**config.mk**
```make
export PLATFORM = ihp-sg13g2
export DESIGN_NAME = apb_req_arbiter
export DESIGN_NICKNAME = d
export VERILOG_FILES = /design/src/rtl/apb_req_arbiter.sv
export SDC_FILE = /design/constraint.sdc
export NUM_CORES = 1
export LEC_CHECK = 0
export BUFFER_PORTS_ARGS = -buffer_cell sg13g2_buf_2
export CORE_ASPECT_RATIO = 1.1
export CORE_MARGIN = 20
export CORE_UTILIZATION = 25
export DETAILED_ROUTE_END_ITERATION = 7
export GPL_TIMING_DRIVEN = 0
export SETUP_SLACK_MARGIN = 0.02
export SYNTH_ARGS = -nofsm -noshare
export SYNTH_HDL_FRONTEND = slang
export SYNTH_SLANG_ARGS = --single-unit
export TNS_END_PERCENT = 30
```
**constraint.sdc**
```tcl
create_clock -name PCLK -period 1.1 [get_ports PCLK]
set_input_delay 0.11 -clock PCLK [delete_from_list [all_inputs] [get_ports PCLK]]
set_output_delay 0.11 -clock PCLK [all_outputs]
set_load 0.1 [all_outputs]
```
**src/rtl/apb_req_arbiter.sv**
```systemverilog
// ---------------------------------------------------------------------------
// apb_req_arbiter
// Lets NUM_REQ independent requesters share one APB master controller.
//  - Pending requests are arbitrated round-robin, and the winner's command is latched.
//  - The latched command drives the controller's Transfer/RW/APB_Address/APB_Wr_Data/Strobe.
//  - Completion (PENABLE & PREADY_sel) returns read data and error to the winner,
//    together with a one-cycle req_done pulse.
// Optional feature macro: APB_ARB_TIMEOUT_EN
//  - When defined, a BUSY-cycle counter aborts a transfer after TIMEOUT_CYCLES
//    and reports rsp_err = 1.
//  - When undefined, BUSY waits indefinitely for PREADY_sel.
// ---------------------------------------------------------------------------
module apb_req_arbiter #(
    parameter int NUM_REQ        = 4,
    parameter int TIMEOUT_CYCLES = 64
) (
    input  logic                   PCLK,
    input  logic                   PRESETn,
    // requester side
    input  logic [NUM_REQ-1:0]     req_valid,
    input  logic [NUM_REQ-1:0]     req_rw,
    input  logic [32*NUM_REQ-1:0]  req_addr,
    input  logic [32*NUM_REQ-1:0]  req_wdata,
    input  logic [4*NUM_REQ-1:0]   req_strb,
    output logic [NUM_REQ-1:0]     req_grant,
    output logic [NUM_REQ-1:0]     req_done,
    output logic [31:0]            rsp_rdata,
    output logic                   rsp_err,
    // controller side
    output logic                   Transfer,
    output logic                   RW,
    output logic [31:0]            APB_Address,
    output logic [31:0]            APB_Wr_Data,
    output logic [3:0]             Strobe,
    input  logic                   PENABLE,
    input  logic                   PREADY_sel,
    input  logic [31:0]            APB_Rd_Data,
    input  logic                   APB_Error
);

    localparam int IDX_W = (NUM_REQ > 1) ? $clog2(NUM_REQ) : 1;

    typedef enum logic [1:0] {
        ST_IDLE = 2'd0,
        ST_BUSY = 2'd1,
        ST_RESP = 2'd2
    } state_t;

    state_t             r_state;
    logic [IDX_W-1:0]   r_rr_ptr;
    logic [IDX_W-1:0]   r_winner;
    logic [NUM_REQ-1:0] r_grant;
    logic [NUM_REQ-1:0] r_done;
    logic [31:0]        r_rsp_rdata;
    logic               r_rsp_err;
    logic               r_rw;
    logic [31:0]        r_addr;
    logic [31:0]        r_wdata;
    logic [3:0]         r_strb;

    logic               w_any;
    logic [IDX_W-1:0]   w_winner;
    logic [IDX_W:0]     w_sum;
    logic [IDX_W-1:0]   w_idx;
    logic               w_complete;
    logic               w_timeout;
    logic               w_finish;
    logic [IDX_W-1:0]   w_next_ptr;

    // Round-robin search: first valid index at or after r_rr_ptr, wrapping.
    always_comb begin
        w_any    = 1'b0;
        w_winner = '0;
        w_sum    = '0;
        w_idx    = '0;
        for (int k = 0; k < NUM_REQ; k++) begin
            w_sum = {1'b0, r_rr_ptr} + (IDX_W+1)'(k);
            if (w_sum >= (IDX_W+1)'(NUM_REQ)) begin
                w_sum = w_sum - (IDX_W+1)'(NUM_REQ);
            end
            w_idx = w_sum[IDX_W-1:0];
            if (!w_any && req_valid[w_idx]) begin
                w_any    = 1'b1;
                w_winner = w_idx;
            end
        end
    end

    assign w_complete = (r_state == ST_BUSY) && PENABLE && PREADY_sel;
    assign w_finish   = w_complete || w_timeout;
    assign w_next_ptr = (r_winner == IDX_W'(NUM_REQ-1)) ? '0 : r_winner + 1'b1;

`ifdef APB_ARB_TIMEOUT_EN
    localparam int TMO_W = $clog2(TIMEOUT_CYCLES + 1);

    logic [TMO_W-1:0] r_tmo_cnt;

    // Counts BUSY cycles; held at zero outside BUSY so it restarts on every grant.
    always_ff @(posedge PCLK or negedge PRESETn) begin
        if (!PRESETn) begin
            r_tmo_cnt <= '0;
        end else if (r_state != ST_BUSY) begin
            r_tmo_cnt <= '0;
        end else begin
            r_tmo_cnt <= r_tmo_cnt + 1'b1;
        end
    end

    // The abort fires in the TIMEOUT_CYCLES-th BUSY cycle; a real completion
    // in that same cycle takes precedence.
    assign w_timeout = (r_state == ST_BUSY) && !w_complete &&
                       (r_tmo_cnt == TMO_W'(TIMEOUT_CYCLES - 1));
`else
    assign w_timeout = 1'b0;
`endif

    // Transfer drops combinationally in the completion (or abort) cycle so the
    // controller returns to its IDLE rather than starting a back-to-back transfer.
    assign Transfer = (r_state == ST_BUSY) && !(PENABLE && PREADY_sel) && !w_timeout;

    // Arbiter FSM: grant and latch in IDLE, wait in BUSY, pulse done in RESP.
    always_ff @(posedge PCLK or negedge PRESETn) begin
        if (!PRESETn) begin
            r_state     <= ST_IDLE;
            r_rr_ptr    <= '0;
            r_winner    <= '0;
            r_grant     <= '0;
            r_done      <= '0;
            r_rsp_rdata <= '0;
            r_rsp_err   <= 1'b0;
            r_rw        <= 1'b0;
            r_addr      <= '0;
            r_wdata     <= '0;
            r_strb      <= '0;
        end else begin
            case (r_state)
                ST_IDLE: begin
                    r_done <= '0;
                    if (w_any) begin
                        r_winner <= w_winner;
                        r_grant  <= NUM_REQ'(1) << w_winner;
                        r_rw     <= req_rw[w_winner];
                        r_addr   <= req_addr[{w_winner, 5'b0} +: 32];
                        r_wdata  <= req_wdata[{w_winner, 5'b0} +: 32];
                        r_strb   <= req_strb[{w_winner, 2'b0} +: 4];
                        r_state  <= ST_BUSY;
                    end
                end
                ST_BUSY: begin
                    if (w_finish) begin
                        r_rsp_rdata <= (w_timeout || r_rw) ? 32'd0 : APB_Rd_Data;
                        r_rsp_err   <= w_timeout ? 1'b1 : APB_Error;
                        r_done      <= r_grant;
                        r_grant     <= '0;
                        r_rr_ptr    <= w_next_ptr;
                        r_state     <= ST_RESP;
                    end
                end
                ST_RESP: begin
                    r_done  <= '0;
                    r_state <= ST_IDLE;
                end
                default: begin
                    r_done  <= '0;
                    r_grant <= '0;
                    r_state <= ST_IDLE;
                end
            endcase
        end
    end

    assign req_grant   = r_grant;
    assign req_done    = r_done;
    assign rsp_rdata   = r_rsp_rdata;
    assign rsp_err     = r_rsp_err;
    assign RW          = r_rw;
    assign APB_Address = r_addr;
    assign APB_Wr_Data = r_wdata;
    assign Strobe      = r_strb;

endmodule

```
==> impl_results.md, run 1 <==
* Status: finished, violations left
* Failing checks: max-fanout violations, negative setup slack
* I/O Pins at approximately 430
* Seq cells post-synth at ~120
* Gate Count Post-Synth at approximately 970
* Chip height at 291 um
* Req. time, crit path at 1.36 ns
* Peak supply drop at about 23,000 uV
* Slew HR at between 80% and 90%
* Area grow syn2layout at 70.6%
* Final wirelength at 62,600 um
* Placer Congestion at ~0.61
* Place WS at -0.941 ns
* Vias in the first global route at just over 10,000
* Die Area at 78,200 um2
* Metal2 WL at 33,000 um
* DIE WIDTH at about 270 um
* Commonest non-fill, non-tap cell in the layout: buf_2
* Worst setup path class: flop to flop
* Grt ovf at 0
* Final setup violation count at 70
* Register share of total power at about a quarter
* Register area share after synthesis at between 30% and 40%
* Initial Util at about a quarter
* RSZ-0062 raised after global routing: true
* Period minus WS final at between 1 and 1.5 ns
* Crit path capture type: flop
* Fmax achieved at between 700 and 800 MHz
* Comb power frac at a little under three fifths
* Total CTS buffers at 49
* Core footprint at approximately 56,000 um2
* Dpl hpwl at ~50,000 um
* CTS Root Cell: buf_8
* Synth Area per Inst at roughly 15 um2
* Final hold violation count at 0
* Clk sinks at ~120
* Min Hold Slack at around 0.018 ns
* Skew-Pair Late Insertion Delay at between 0.3 and 0.4 ns
* Pins over their fanout limit at 1
* Most frequent cells in the layout: buf_2, a21oi_1, nor2_1, dfrbpq_1, dlygate4sd3_1
* Metal3 WL at ~26,000 um
* First-pass GRT wire length at approximately 86,000 um
* GRT Util Overall at between 10 and 15%
* Drt pass-1 iters at 5
* Worst setup path start: r_rr_ptr[1]
* Clk_skew at roughly 0.0065 ns
* Reg-to-Reg Start: r_rr_ptr[1]
* Critical path launch point type: flop
* CTS tree: done
* Largest buffer count on any clock path at 3
* Nets at roughly 2,000
* Worst setup margin at -0.217 ns
* Crit path DAT at approximately 1.6 ns
* Antenna Cells at 0
* Leak Pwr at ~2.2 uW
* Initial antenna violation count at 0
* Tap cell count at 0
* Min-delay src: req_addr[73]
* Vias per inst at about 5.9
* Max_cap viols at 0
* # rows at 65
* YS warnings at 1
* Sw Ratio at a little over two fifths
* Syn nets at 1,291
* Psw at approximately 15,000 uW
* Synth Cell Area at about 14,000 um2
* PortBufs at between 400 and 500
* Power per cell area at between 1000 and 1500 nW/um2
* Via count at 10,000
* DRC violations left at 0
* Pins Over Slew Limit at 0
* Hold Path Class: primary input to flop
* WL/cell at roughly 37 um
* WL Metal4 at around 3200 um
* Largest net degree at the start of global routing at 17
* H-Tree Depth at 5
* Int Power at 19,900 uW
* Drt first-iter violations at just over 700
* Final cycle utilization of the critical path at 120%
* Antenna Nets Post-Route at 0
* Ratio of cells with drive above 1 in the final layout at about 40%
* Clock power frac at between 10% and 20%
* Yosys cell types at 27
* Clk slew on worst S/H paths at 0.03 ns
* Critical path peak fanout at 8
* Actual slew at the worst max-slew pin at approximately 0.30 ns
-- per-layer routing --
layer / up-vias / track usage [%] / part of all wire (%)
Metal2: 4829 / 25.2 / 53
Metal4: 4 / 1.06 / 5.1
Metal3: 327 / 15.3 / 42
Metal5: - / 0.0743 / 0.18
Metal1: 4877 / - / -
-- stage by stage --
| stage | instance area [um2] | setup TNS, ns | util [%] | instances | power [uW] |
|---|---|---|---|---|---|
| 6_report | 24500 | -12.18 | 43.7 | 1694 | 34600 |
| 5_1_grt | 24500 | -16.06 | 43.7 | 1694 | 36000 |
| 4_1_cts | 23600 | -14.01 | 42.1 | 1679 | 33700 |
| 3_5_place_dp | 18900 | -73.93 | 33.8 | 1498 | 25500 |
| 3_3_place_gp | 18200 | -112.27 | 32.5 | 1398 | 24800 |
| 2_1_floorplan | 14400 | 0 | - | 974 | 20800 |
-- cells in the mapped netlist --
| library cell | instances | area share (%) |
|---|---|---|
| or3_1 | 2 | 0.18 |
| nand3_1 | 1 | 0.063 |
| buf_8 | 16 | 2.6 |
| a221oi_1 | 2 | 0.20 |
| mux2_1 | 71 | 9.0 |
| or2_1 | 4 | 0.25 |
| a21oi_1 | 189 | 12 |
| nor3_1 | 2 | 0.13 |
| buf_2 | 27 | 1.7 |
| buf_1 | 29 | 1.5 |
| nor2b_1 | 17 | 1.1 |
| buf_4 | 20 | 2.0 |
| a21o_1 | 70 | 6.2 |
| nand2b_1 | 51 | 3.2 |
| o21ai_1 | 97 | 6.1 |
| a22oi_1 | 6 | 0.45 |
| nor4_2 | 1 | 0.15 |
| and2_1 | 2 | 0.13 |
| nand2_1 | 99 | 5.0 |
| nand2b_2 | 1 | 0.10 |
| buf_16 | 1 | 0.32 |
| nor2_1 | 128 | 6.5 |
| inv_1 | 9 | 0.34 |
| dfrbpq_1 | 116 | 40 |
| a21oi_2 | 11 | 1.1 |
| xor2_1 | 1 | 0.10 |
| inv_2 | 1 | 0.051 |
-- cell type report --
type                       count  area, um2
clock inverter                12       65.3
sequential                   116       5690
inverter                      10       67.1
multi-input combinational    755       7600
buffer                        92       1720
fill                        3371      31500
timing repair buffer         660       7850
clock buffer                  49       1500
-- critical path, cell delays in order, from the launching register on --
cell and delay [ns]:
dfrbpq_2 0.19, buf_8 0.08, buf_16 0.07, nand2b_1 0.09, a21oi_2 0.07, or3_1 0.10
buf_8 0.12, buf_16 0.09, buf_16 0.08, mux2_2 0.20, a21o_1 0.11
-- flip-flops by register name (all words and copies together) (netlist names), 2 cells and up --
| signal | count |
|---|---|
| req_done | 4 |
| APB_Address | 32 |
| r_state | 2 |
| r_rr_ptr | 2 |
| Strobe | 4 |
| rsp_rdata | 32 |
| APB_Wr_Data | 32 |
| req_grant | 4 |
| r_winner | 2 |
-- power groups by stage --
stage          logic, uW  registers [uW]  clock network [uW]
2_1_floorplan       5670           15200                   0
3_3_place_gp       15700            9050                   0
3_5_place_dp       16400            9080                   0
4_1_cts            18400            9050                6290
5_1_grt            20300            9190                6510
6_report           19300            9070                6230
-- cell families after synthesis --
family / share of synthesized area (%)
buf+inv: 8.53
xor+xnor: 0.101
flops: 39.6
compound gates: 26.0
simple gates: 16.8
mux: 8.97
-- timing repair --
item / CTS / global route
pin swaps: 14 / 22
setup buffers: 15 / 8
endpoints found under the setup margin: 111 / 104
endpoints found under the hold margin: 101 / 6
resized for setup: 192 / 94
hold buffers: 105 / 7
-- final timing paths --
check                                  end  slack, ns  cells past startpoint
setup / recovery           APB_Address[11]      -0.22                     10
hold reg to reg              rsp_rdata[17]       0.28                      2
min in group asynchronous  APB_Address[30]       0.16                      2
max in group asynchronous  APB_Address[18]       0.06                      6
setup reg to reg           APB_Address[11]      -0.22                     10
hold / removal              APB_Address[9]       0.02                      4
No activity file was read; power rests on OpenSTA's default activity.
==> inputs of run 2 (changes only) <==
Settings changed: ABC_AREA set to 1, HOLD_SLACK_MARGIN set to 0.08.
==> impl_results.md, run 2 <==
* Via count at 11,800 (+17%)
* YS warnings at 1 (unchanged)
* CP max stage cell: dfrbpq_2
* WL/cell at 37.2 um (+0.57%)
* Crit path DAT at 1.99 ns (+0.42 ns)
* RSZ-0062 raised after global routing: true
* Vias per inst at 5.99 (+1.1%)
* Most frequent cells in the layout: buf_2, dlygate4sd3_1, nand3_1, dfrbpq_1, nand2_1
* Critical path peak fanout at 8 (unchanged)
* Synth Area per Inst at 13.1 um2 (-11%)
* Ratio of cells with drive above 1 in the final layout at 42.5% (+2.5 points)
* Final design utilization at 53.4% (+9.6 points)
* Min Hold Slack at 0.0984 ns (+0.0804 ns)
* Most frequent cell after synthesis: nand3_1
* Synth area leader: dfrbpq_1
* Final hold violation count at 0 (unchanged)
* First-pass GRT wire length at 99,400 um (+16%)
* Area grow syn2layout at 108%
* Final cycle utilization of the critical path at 159% (+39 points)
* Die Area at 74,400 um2 (-4.9%)
* Drt pass-1 iters at 4 (-1)
* Clk_skew at 0.00851 ns (+0.00204 ns)
* H-Tree Depth at 5 (unchanged)
* # rows at 63 (-3.1%)
* PortBufs at 427 (+0.71%)
* Tap cell count at 0 (unchanged)
* Chip height at 284 um (-2.5%)
* Pins Over Slew Limit at 0 (unchanged)
* Antenna Cells at 0 (unchanged)
* CP most frequent cell: buf_16
* Failing checks: max-fanout violations, negative setup slack
* Largest net degree at the start of global routing at 17 (unchanged)
* Req. time, crit path at 1.34 ns (-0.02 ns)
* Critical path launch point type: flop
* Final wirelength at 73,000 um (+17%)
* Metal3 WL at 28,600 um (+8.4%)
* Yosys cell types at 23 (-15%)
* Seq cells post-synth at 116 (unchanged)
* Pins over their fanout limit at 1 (unchanged)
* DIE WIDTH at 262 um (-2.5%)
* Worst setup path class: flop to flop
* I/O Pins at 428 (unchanged)
* Core footprint at 52,700 um2 (-5.9%)
* Initial antenna violation count at 0 (unchanged)
* Worst setup margin at -0.644 ns (-0.427 ns)
* Slew HR at 87.9% (about the same)
* CTS tree: done
* Synth Cell Area at 13,500 um2 (-5.7%)
* Clk slew on worst S/H paths at 0.02 ns (about the same)
* Antenna Nets Post-Route at 0 (unchanged)
* Max_cap viols at 0 (unchanged)
* Primary FF master, synth: dfrbpq_1
* Dpl hpwl at 48,600 um (-1.9%)
* Top cells by count, synth: nand3_1, nand2_1, dfrbpq_1
* Largest buffer count on any clock path at 3 (unchanged)
* Register area share after synthesis at 42.0% (+2.4 points)
* Period minus WS final at 1.74 ns (+0.427 ns)
* Synth area leaders: dfrbpq_1, nand3_1, nand2_1, nor3_1, nor2b_1
* Worst path max stage delay at 0.21 ns (about the same)
* Fin Setup TNS at -42.31 ns (-30.13 ns)
* Commonest non-fill, non-tap cell in the layout: buf_2
* Drt first-iter violations at 909 (+27%)
* Skew-Pair Late Insertion Delay at 0.37 ns (about the same)
* Placer Congestion at 0.619 (+2.0%)
* Grt ovf at 0 (unchanged)
* Final setup violation count at 76 (+8.6%)
* Actual slew at the worst max-slew pin at 0.304 ns (+0.00158 ns)
* Metal2 WL at 36,400 um (+10%)
* Hold Path Class: primary input to flop
* GRT Util Overall at 12.2% (+2.1 points)
* WL Metal4 at 7880 um (+150%)
* Initial Util at 25.7% (+0.064 points)
* Share of the synthesized area in the top cell type at 42.0% (+2.4 points)
* CTS Root Cell: buf_8
* Nets at 2,270 (+13%)
* Vias in the first global route at 11,800 (+16%)
* Crit path capture type: flop
* DRC violations left at 0 (unchanged)
* Fmax achieved at 573 MHz (-24%)
* Syn nets at 1,353 (+4.8%)
* Total CTS buffers at 49 (unchanged)
* Status: finished, violations left
* Clk sinks at 116 (unchanged)
* Crit-path cells: buf_8 -> buf_16 -> xor2_1 -> nor2_1 -> nor2_2 -> nand2_1 -> nand3_1 -> nand2_2 -> buf_8 -> nor2_2 -> buf_8 -> buf_16 -> buf_16 -> buf_16 -> buf_1 -> nand2_2 -> nand3_1 -> nor2b_1 -> nor2_1
* Gate Count Post-Synth at 1,036 (+6.4%)
run 2: cell count changes after synthesis, sizes merged, moves of 55 or more:
| cell | change |
|---|---|
| nand2 | +93 |
| nor3 | +70 |
| mux2 | -70 |
| nor2b | +55 |
| a21oi | -162 |
| a21o | -70 |
| inv | +80 |
| nand3 | +206 |
run 2: cell type report:
class,instances,area (um2)
Clock inverter,12,65.3
Buffer,77,1610
Inverter,90,506
Fill cell,2737,24600
Sequential cell,116,5690
Clock buffer,49,1500
Multi-Input combinational cell,751,7230
Timing Repair Buffer,868,11500
run 2: stage by stage:
step | instance area, um2 | setup WS [ns] | std cells
after global placement | 17700 | -0.873 | 1463
after detailed placement | 18400 | -1.38 | 1560
after CTS | 27100 | -0.642 | 1949
final | 28100 | -0.644 | 1963
after global routing | 28100 | -0.766 | 1963
after floorplan | 13800 | -0.217 | 1036
run 2: worst paths after layout:
| kind | start | to | slack, ns | cells past startpoint |
|---|---|---|---|---|
| setup / recovery | r_rr_ptr[0] | APB_Wr_Data[16] | -0.64 | 19 |
| hold / removal | req_addr[108] | APB_Address[12] | 0.1 | 5 |
| min in group asynchronous | PRESETn | APB_Wr_Data[19] | 0.42 | 3 |
| hold reg to reg | rsp_rdata[8] | rsp_rdata[8] | 0.29 | 2 |
| max in group asynchronous | PRESETn | req_grant[1] | 0.14 | 5 |
| setup reg to reg | r_rr_ptr[0] | APB_Wr_Data[16] | -0.64 | 19 |
run 2: cells by family after synthesis:
logic type,share of synthesized area (%)
simple gates,41.2
buf+inv,11.0
flops,42.0
compound gates,5.43
xor+xnor,0.322
mux,0.134
run 2: what timing repair did:
action | CTS | global route
resized for setup | 298 | 141
hold buffers | 297 | 1
endpoints found under the setup margin | 111 | 128
gates cloned | 0 | 0
setup buffers | 32 | 17
pin swaps | 52 | 71
endpoints found under the hold margin | 102 | 1
run 2: routing by layer:
layer   up-vias  share of wire (%)  GRT usage, %
Metal5        -               0.15             0
Metal4       14                 11          2.63
Metal3      822                 39          17.2
Metal2     5624                 50          30.9
Metal1     5302                  -             -
run 2: critical path, delay by kind of cell, from the launching register on:
family	cells	cell delay [ns]
and+or+nand+nor	10	0.60
buffers and inverters	8	0.69
xor gates and xnor gates	1	0.14
DFF	1	0.21
Power of run 2 is not shown: default switching activity piles up to over one toggle a cycle in this logic, so the estimate is an artifact.
==> inputs of run 3 (changes only) <==
Settings changed: TNS_END_PERCENT 30 to 100.
==> impl_results.md, run 3 (synthesized netlist as in run 2, its figures left out) <==
* Crit path DAT at 2.02 ns (+0.03 ns)
* CP Buf/Inv Count at 8 (unchanged)
* Most frequent cells in the layout: buf_2, dlygate4sd3_1, nand3_1, dfrbpq_1, buf_8
* Clk slew on worst S/H paths at 0.02 ns (about the same)
* I/O Pins at 428 (unchanged)
* CTS Root Cell: buf_8
* Vias in the first global route at 11,900 (+1.0%)
* Actual slew at the worst max-slew pin at 0.302 ns (-0.00220 ns)
* Fin area at 29,100 um2 (+3.5%)
* Period minus WS final at 1.77 ns (+0.0270 ns)
* Reg2reg end: APB_Wr_Data[23]
* Max_cap viols at 0 (unchanged)
* WL Metal4 at 8740 um (+11%)
* Area grow syn2layout at 115%
* Final setup violation count at 76 (unchanged)
* Antenna Cells at 0 (unchanged)
* Core footprint at 52,700 um2 (unchanged)
* GRT Util Overall at 12.6% (+0.39 points)
* CTS tree: done
* Hold worst-path end: Strobe[3]
* Crit-path cells: buf_8 -> buf_16 -> xor2_1 -> nor2_2 -> nor2_2 -> nand3_1 -> nand3_1 -> buf_8 -> nor2_2 -> buf_8 -> buf_16 -> buf_16 -> buf_16 -> buf_1 -> nand2_2 -> nand2_2 -> nor3_2 -> nor2b_1
* Metal2 WL at 37,600 um (+3.2%)
* Slew HR at 88.0% (+0.088 points)
* WL/cell at 37.9 um (+1.9%)
* Initial Util at 25.7% (unchanged)
* Pins over their fanout limit at 1 (unchanged)
* Critical path launch point type: flop
* First-pass GRT wire length at 102,000 um (+3.1%)
* Final wirelength at 75,400 um (+3.3%)
* Nets at 2,296 (+1.1%)
* PortBufs at 427 (unchanged)
* Hold depth at 5 (unchanged)
* Min-delay src: req_strb[15]
* DRC violations left at 0 (unchanged)
* Pins Over Slew Limit at 0 (unchanged)
* Fmax achieved at 565 MHz (-1.5%)
* Clk_skew at 0.0157 ns (+0.00718 ns)
* Hold Path Class: primary input to flop
* Vias per inst at 6.06 (+1.2%)
* Placed cell area at 18,600 um2 (+0.99%)
* Final hold violation count at 0 (unchanged)
* Initial antenna violation count at 0 (unchanged)
* Drt first-iter violations at 1,014 (+12%)
* Fin Setup TNS at -44.95 ns (-2.63 ns)
* Chip height at 284 um (unchanged)
* CP max stage cell: dfrbpq_2
* Fillers at 2,656 (-3.0%)
* Failing checks: max-fanout violations, negative setup slack
* Clk sinks at 116 (unchanged)
* Drt pass-1 iters at 4 (unchanged)
* Skew-Pair Late Insertion Delay at 0.37 ns (about the same)
* Reg-to-Reg Start: r_rr_ptr[0]
* Crit path capture type: flop
* Ratio of cells with drive above 1 in the final layout at 44.4% (+1.9 points)
* Via count at 12,100 (+2.6%)
* Die Area at 74,400 um2 (unchanged)
* H-Tree Depth at 5 (unchanged)
* Worst reg-to-reg setup slack at -0.67 ns (-0.03 ns)
* Final cycle utilization of the critical path at 161% (+2.5 points)
* Tap cell count at 0 (unchanged)
* CP most frequent cell: buf_16
* Req. time, crit path at 1.35 ns (about the same)
* DIE WIDTH at 262 um (unchanged)
* Status: finished, violations left
* Largest net degree at the start of global routing at 17 (unchanged)
* RSZ-0062 raised after global routing: true
* Commonest non-fill, non-tap cell in the layout: buf_2
* Antenna Nets Post-Route at 0 (unchanged)
* Worst setup path class: flop to flop
* Total CTS buffers at 49 (unchanged)
* Largest buffer count on any clock path at 3 (unchanged)
* Critical path peak fanout at 8 (unchanged)
* Worst path max stage delay at 0.21 ns (about the same)
* Placer Congestion at 0.621 (+0.37%)
* Worst R2R Path Depth at 18 (-1)
* Dpl hpwl at 49,900 um (+2.5%)
* Grt ovf at 0 (unchanged)
* Worst setup margin at -0.671 ns (-0.0270 ns)
* # rows at 63 (unchanged)
* Metal3 WL at 29,000 um (+1.3%)
* Critical path's top delay family: buffers and inverters
[run 3: cell count changes in the layout (fill, tap and decap cells not counted), sizes merged]
cell         delta
dlygate4sd3     -4
buf            +31
[run 3: layer usage]
metal	part of all wire, %	GRT usage [%]
Metal2	50	31.8
Metal3	38	17.4
Metal4	12	3.19
Metal5	0.10	0
[run 3: cell type report]
| type | instances | area (um2) | area share, % |
|---|---|---|---|
| repair buffers | 897 | 12200 | 42.0 |
| multi-input cells | 751 | 7430 | 25.6 |
| flip-flops and latches | 116 | 5680 | 19.5 |
| plain buffers | 74 | 1660 | 5.71 |
| clock buffers | 50 | 1510 | 5.20 |
| inverters | 90 | 510 | 1.75 |
| clock inverters | 12 | 65.3 | 0.225 |
[run 3: what timing repair did]
item | 4_1_cts | 5_1_grt
hold endpoints to repair | 102 | 1
cloned | 0 | 0
hold buffers | 293 | 1
setup endpoints to repair | 111 | 112
resized for setup | 373 | 123
pin swaps | 85 | 79
setup buffers | 42 | 40
[run 3: worst min-delay path, stage by stage]
cell     delay [ns]
buf_2          0.06
nand2_2        0.04
nand3_1        0.06
nor2b_1        0.04
nor2_1         0.05
[run 3: how the worst max path moves through the flow]
stage | from | to | slack [ns] | cells after the start
2_1_floorplan | r_rr_ptr[0] | APB_Address[26] | -0.22 | 15
3_5_place_dp | r_rr_ptr[0] | APB_Address[20] | -1.43 | 19
4_1_cts | r_rr_ptr[0] | Strobe[3] | -0.61 | 19
3_3_place_gp | PRESETn | Strobe[1] | -0.84 | 1
6_report | r_rr_ptr[0] | APB_Wr_Data[23] | -0.67 | 18
5_1_grt | r_rr_ptr[0] | Strobe[2] | -0.81 | 17
[run 3: per-stage QoR]
stage          instances  util (%)  hold WS (ns)  worst slack, ns
2_1_floorplan       1036         -         0.207           -0.217
3_3_place_gp        1463      34.0         0.284           -0.842
3_5_place_dp        1560      35.3         0.287            -1.43
4_1_cts             1955      52.9        0.0667           -0.606
5_1_grt             1990      55.2        0.0816           -0.814
6_report            1990      55.2        0.0674           -0.671
Power of run 3 is left out for the same reason.
